==> src/rtl/counter_bcd_seq_pkg.sv <==
// Shared types and helpers for the preloadable counter and its sequential
// binary-to-BCD converter.
package counter_pkg;

  typedef enum logic [1:0] {
    IDLE  = 2'd0,
    SHIFT = 2'd1,
    DONE  = 2'd2
  } conv_state_t;

  // Double-dabble correction: a nibble of 5..9 gets 3 added before the shift.
  function automatic logic [3:0] bcd_adj3(input logic [3:0] nibble);
    return (nibble >= 4'd5) ? nibble + 4'd3 : nibble;
  endfunction

  // 10^n for elaboration-time range checks.
  function automatic longint unsigned pow10(input int unsigned n);
    longint unsigned r;
    r = 1;
    for (int unsigned i = 0; i < n; i++) r = r * 10;
    return r;
  endfunction

endpackage

==> src/rtl/counter_bcd_seq_conv.sv <==
// Sequential double-dabble converter: one shift per clock, WIDTH shifts per
// conversion, result published in a single DONE cycle so bcd never shows
// intermediate shift-register contents.
module bcd_seq_conv
  import counter_pkg::*;
#(
  parameter int unsigned WIDTH  = 8,
  parameter int unsigned DIGITS = 3
) (
  input  logic                  clk,
  input  logic                  rst,
  input  logic                  start,
  input  logic [WIDTH-1:0]      bin,
  output logic                  busy,
  output logic                  done,
  output logic [4*DIGITS-1:0]   bcd
);

  localparam int unsigned BW = 4 * DIGITS;
  localparam int unsigned SW = BW + WIDTH;
  localparam int unsigned CW = $clog2(WIDTH + 1);

  conv_state_t   state;
  logic [SW-1:0] sr;
  logic [SW-1:0] sr_adj;
  logic [CW-1:0] bit_cnt;

  // Add-3 correction on every BCD nibble of the current register value.
  always_comb begin
    sr_adj = sr;
    for (int unsigned d = 0; d < DIGITS; d++)
      sr_adj[WIDTH + 4*d +: 4] = bcd_adj3(sr[WIDTH + 4*d +: 4]);
  end

  // Converter FSM; done is high for the DONE cycle, i.e. it marks the edge
  // on which bcd is published.
  always_ff @(posedge clk) begin
    if (rst) begin
      state   <= IDLE;
      sr      <= '0;
      bit_cnt <= '0;
      busy    <= 1'b0;
      done    <= 1'b0;
      bcd     <= '0;
    end else begin
      done <= 1'b0;
      case (state)
        IDLE: begin
          if (start) begin
            sr      <= {{BW{1'b0}}, bin};
            bit_cnt <= '0;
            busy    <= 1'b1;
            state   <= SHIFT;
          end
        end
        SHIFT: begin
          sr      <= sr_adj << 1;
          bit_cnt <= bit_cnt + 1'b1;
          if (bit_cnt == CW'(WIDTH - 1)) begin
            state <= DONE;
            done  <= 1'b1;
          end
        end
        DONE: begin
          bcd   <= sr[SW-1 -: BW];
          busy  <= 1'b0;
          state <= IDLE;
        end
        default: begin
          busy  <= 1'b0;
          state <= IDLE;
        end
      endcase
    end
  end

endmodule

==> src/rtl/counter_bcd_seq.sv <==
// Up/down counter with preload and wrap/saturate mode, feeding a sequential
// BCD converter that re-runs whenever the count differs from the last
// converted snapshot.
module counter_bcd_seq
  import counter_pkg::*;
#(
  parameter int unsigned WIDTH  = 8,
  parameter int unsigned DIGITS = 3
) (
  input  logic                  clk,
  input  logic                  rst,
  input  logic                  en,
  input  logic                  ld,
  input  logic                  dir,
  input  logic                  sat,
  input  logic [WIDTH-1:0]      v,
  output logic [WIDTH-1:0]      count,
  output logic                  wrap,
  output logic [4*DIGITS-1:0]   bcd,
  output logic                  busy,
  output logic                  bcd_valid
);

  localparam logic [WIDTH-1:0] MAXV = '1;

  if (!(pow10(DIGITS) > ((longint'(1) << WIDTH) - 1))) begin : g_digits_check
    $error("DIGITS too small to represent 2^WIDTH-1");
  end

  logic [WIDTH-1:0] count_nxt;
  logic             wrap_nxt;
  logic [WIDTH-1:0] snap;
  logic             first;
  logic             start_pending;
  logic             conv_busy;
  logic             conv_done;

  // Next count: preload beats enable; limits either hold or wrap.
  always_comb begin
    count_nxt = count;
    wrap_nxt  = 1'b0;
    if (ld) begin
      count_nxt = v;
    end else if (en) begin
      if (dir) begin
        if (count == MAXV) begin
          if (!sat) begin
            count_nxt = '0;
            wrap_nxt  = 1'b1;
          end
        end else begin
          count_nxt = count + 1'b1;
        end
      end else begin
        if (count == '0) begin
          if (!sat) begin
            count_nxt = MAXV;
            wrap_nxt  = 1'b1;
          end
        end else begin
          count_nxt = count - 1'b1;
        end
      end
    end
  end

  // Count and wrap pulse registers.
  always_ff @(posedge clk) begin
    if (rst) begin
      count <= '0;
      wrap  <= 1'b0;
    end else begin
      count <= count_nxt;
      wrap  <= wrap_nxt;
    end
  end

  assign start_pending = first | (count != snap);

  // Snapshot capture: mirrors the converter accepting start in IDLE.
  always_ff @(posedge clk) begin
    if (rst) begin
      snap  <= '0;
      first <= 1'b1;
    end else if (!conv_busy && start_pending) begin
      snap  <= count;
      first <= 1'b0;
    end
  end

  // bcd_valid: a count change always wins, then completion, then a new start.
  always_ff @(posedge clk) begin
    if (rst) begin
      bcd_valid <= 1'b0;
    end else if (count_nxt != count) begin
      bcd_valid <= 1'b0;
    end else if (conv_done) begin
      bcd_valid <= (snap == count);
    end else if (!conv_busy && start_pending) begin
      bcd_valid <= 1'b0;
    end
  end

  bcd_seq_conv #(
    .WIDTH  (WIDTH),
    .DIGITS (DIGITS)
  ) u_conv (
    .clk   (clk),
    .rst   (rst),
    .start (start_pending),
    .bin   (count),
    .busy  (conv_busy),
    .done  (conv_done),
    .bcd   (bcd)
  );

  assign busy = conv_busy;

endmodule

==> config.mk <==
export PLATFORM = asap7
export DESIGN_NAME = counter_bcd_seq
export DESIGN_NICKNAME = d
export VERILOG_FILES = /design/src/rtl/counter_bcd_seq_pkg.sv /design/src/rtl/counter_bcd_seq_conv.sv /design/src/rtl/counter_bcd_seq.sv
export SDC_FILE = /design/constraint.sdc
export NUM_CORES = 1
export LEC_CHECK = 0
export ABC_AREA = 0
export BUFFER_PORTS_ARGS = -buffer_cell BUFx2_ASAP7_75t_R
export CAP_MARGIN = 25
export CORE_UTILIZATION = 60
export CORNER = TC
export DETAILED_ROUTE_END_ITERATION = 6
export GPL_TIMING_DRIVEN = 0
export PLACE_DENSITY = 0.91
export SYNTH_ARGS = -nofsm -noshare
export SYNTH_HDL_FRONTEND = slang
export SYNTH_SLANG_ARGS = --single-unit
==> constraint.sdc <==
# times in ps, capacitances in fF
create_clock -name clk -period 830 [get_ports clk]
set_input_delay 83 -clock clk [delete_from_list [all_inputs] [get_ports clk]]
set_output_delay 83 -clock clk [all_outputs]
set_load 3 [all_outputs]
==> flow_metrics.py <==
metrics = {
    "power": {
        "p_leak_nw": 50.0,
        "pwr-share-seq_pct": 47.2,
        "intPower_mw": 0.140,
        "peakVddDrop_mv": 1.07,
        "p_sw_share_pct": 30.8,
        "p_clk_share_pct": 26.3,
        "switching_power_mw": 0.0623,
        "total_power_mw": 0.202,
        "power.density_nw_per_um2": 3620,
        "pwr-share-comb_pct": 26.5,
    },
    "cts": {
        "clock_latency_ps": 63,
        "cts_tree": "done",
        "cts_hold_buf": 0,
        "cts_max_level": 3,
        "path_clk_slew_ps": 30,
        "numCtsBuffers": 9,
        "clk_path_buf_depth": 2,
        "clock-root-buffer": "BUFx2",
        "post_cts_resized": 0,
        "cts_setup_buffers": 0,
        "cts_sinks": 59,
    },
    "cells_and_area": {
        "nets": 471,
        "antenna_cells": 0,
        "layout_common_cells": "67 x BUFx2, 61 x INVx1, 59 x DFFHQNx1",
        "layout_commonest_cell": "BUFx2",
        "syn_to_final_growth_pct": 11.4,
        "drive_above_1_share_pct": 40.1,
    },
    "sta": {
        "hold_violations": 0,
        "whs_ps": 41.3,
        "finalWorstSetupSlack_ps": 491,
        "fin_skew_ps": 5.97,
        "final.setup.tns_ps": 0,
        "period_share_pct": 40.9,
        "fmax_mhz": 2950,
        "finalMaxSlewViolations": 0,
        "min_period_ps": 339,
        "setup_violations": 0,
        "rsz0062_at_grt": "no",
        "slew_headroom_pct": 79.3,
        "worst-slew-pin-transition_ps": 66.1,
    },
    "critical_path": {
        "r2r_cells": 8,
        "reg2reg_to": "u_conv.sr[16]",
        "endpoint": "u_conv.sr[16]",
        "path_class": "flip-flop to flip-flop",
        "critical_path_arrival_ps": 391,
        "crit_required_ps": 881,
        "r2r-start": "count[2]",
        "critPathCaptureType": "flip-flop",
        "r2r_slack_ps": 491,
        "crit_fanout": 10,
        "startpoint": "count[2]",
        "startpoint_type": "flip-flop",
    },
    "logic_synthesis": {
        "synth-seq-cells": 59,
        "yosysUniqueCellTypes": 35,
        "avgSynthCellArea_um2": 0.122,
        "ys_seq_area_share_pct": 34.3,
        "netlist_area_um2": 50.2,
        "synthCells": 412,
        "synth_fp_nets": 426,
        "ys.warnings.count": 1,
    },
    "floorplanning": {
        "die_h_um": 11.1,
        "core-area_um2": 80.8,
        "row_count": 33,
        "ios": 37,
        "die-area_um2": 124,
        "fp.dieW_um": 11.1,
        "initial_core_util_pct": 62.1,
    },
    "placed_design": {
        "hpwl_um": 727,
        "pre_cts_ws_ps": 497,
        "place.gp.congestion": 0.564,
        "io_buffers": 34,
    },
    "drt": {
        "routedWlPerCell_um": 1.87,
        "drc": 0,
        "drt_wl_total_um": 983,
        "drt_iter0_drc": 125,
        "drt-pass1-iter-count": 4,
        "routed_via_density": 7.39,
        "vias": 3895,
        "antenna_left": 0,
    },
    "run_status": {
        "status": "complete, no violations",
    },
    "grt": {
        "grt_first_pass_wirelength_mm": 1.63,
        "gr-total-overflow": 0,
        "grt_max_degree": 11,
        "track_usage_pct": 10.0,
        "grt_pass1_vias": 3604,
    },
    "job": {
        "cap_violations": 0,
    },
    "worst_hold_path": {
        "hp-start": "v[4]",
        "hold_path.class": "input pin to flip-flop",
    },
}
==> sequential cells by signal, indices dropped and copies added (netlist names) <==
name	count
u_conv.sr	20
u_conv.bcd	12
count	8
snap	8
u_conv.bit_cnt	4
u_conv.state	2
bcd_valid	1
first	1
u_conv.busy	1
u_conv.done	1
wrap	1
==> through the flow <==
stage	cell area, um2	utilization, %	std cells
after detailed placement	54.6	67.6	512
after floorplan	50.2	-	412
final	55.9	69.2	527
after CTS	55.9	69.2	527
after global routing	55.9	69.2	527
after global placement	54.6	67.6	512
==> synthesized netlist by cell type <==
master | number | share of area, %
NAND2x2 | 1 | 0.29
OR3x2 | 1 | 0.20
AOI21x1 | 8 | 1.9
OA21x2 | 23 | 4.7
BUFx3 | 5 | 0.87
AOI211x1 | 2 | 0.70
OA31x2 | 1 | 0.44
OAI22x1 | 7 | 2.0
DFFHQNx1 | 59 | 34
AO221x1 | 2 | 0.58
INVx1 | 61 | 5.3
OR2x2 | 4 | 0.70
OR3x1 | 20 | 3.5
XOR2x2 | 8 | 2.6
AO32x1 | 3 | 0.70
AND4x1 | 6 | 1.2
OAI21x1 | 3 | 0.70
AND5x1 | 4 | 0.93
OR4x1 | 6 | 1.2
AO22x1 | 1 | 0.26
AND3x1 | 8 | 1.4
NAND2x1 | 27 | 4.7
BUFx2 | 24 | 3.5
AND2x2 | 10 | 1.7
AO22x2 | 1 | 0.29
BUFx6f | 3 | 0.87
OA33x2 | 3 | 0.87
BUFx4f | 1 | 0.23
AO21x1 | 41 | 7.1
OR5x1 | 2 | 0.46
NOR2x1 | 15 | 2.6
NOR3x1 | 1 | 0.32
OA22x2 | 1 | 0.29
OA211x2 | 39 | 9.1
XNOR2x2 | 11 | 3.5
==> power by group through the flow <==
stage | sequential [mW] | combinational, mW | clock, mW
floorplan | 0.0989 | 0.0456 | 0
global placement | 0.0991 | 0.0526 | 0
detailed placement | 0.0992 | 0.0532 | 0
CTS | 0.0956 | 0.0533 | 0.0535
global route | 0.0958 | 0.0560 | 0.0565
finish | 0.0956 | 0.0537 | 0.0532
==> per-layer routing <==
metal	wire, um	track usage (%)
M2	375	24.2
M3	450	19.1
M4	132	3.20
M5	24	2.41
M6	0	0
M7	0	0
==> worst min-delay path by stage <==
stage                               to  slack (ps)  depth (start not counted)
final                         count[4]          41                          3
after global routing          count[4]          37                          3
after CTS                     count[4]          41                          3
after detailed placement  u_conv.sr[0]          53                          1
after global placement    u_conv.sr[0]          52                          1
after floorplan           u_conv.sr[0]          51                          1
==> cells by family after synthesis <==
kind of cell	Yosys count	synth area share (%)
xor gates and xnor gates	19	6.07
buffers and inverters	94	10.8
AOI/OAI and AO/OA	135	29.6
and+or+nand+nor	105	19.3
DFF	59	34.3
==> critical path: stages, from the launching register on <==
cell and delay (ps):
DFFHQNx1 55, BUFx3 29, XOR2x2 31, OR4x1 43, OR3x2 48, OA21x2 39
BUFx3 37, OAI22x1 18, AND2x2 24
==> final cells by class <==
| type | instances | area (um2) |
|---|---|---|
| timing repair buffer | 34 | 2.48 |
| tap | 66 | 1.92 |
| buffer | 33 | 2.74 |
| clock buffer | 12 | 1.09 |
| inverter | 61 | 2.67 |
| clock inverter | 3 | 0.248 |
| sequential | 59 | 17.2 |
| multi-input combinational | 259 | 27.6 |
| fill | 425 | 24.9 |
Note: power is estimated with default switching activity, not from simulation.
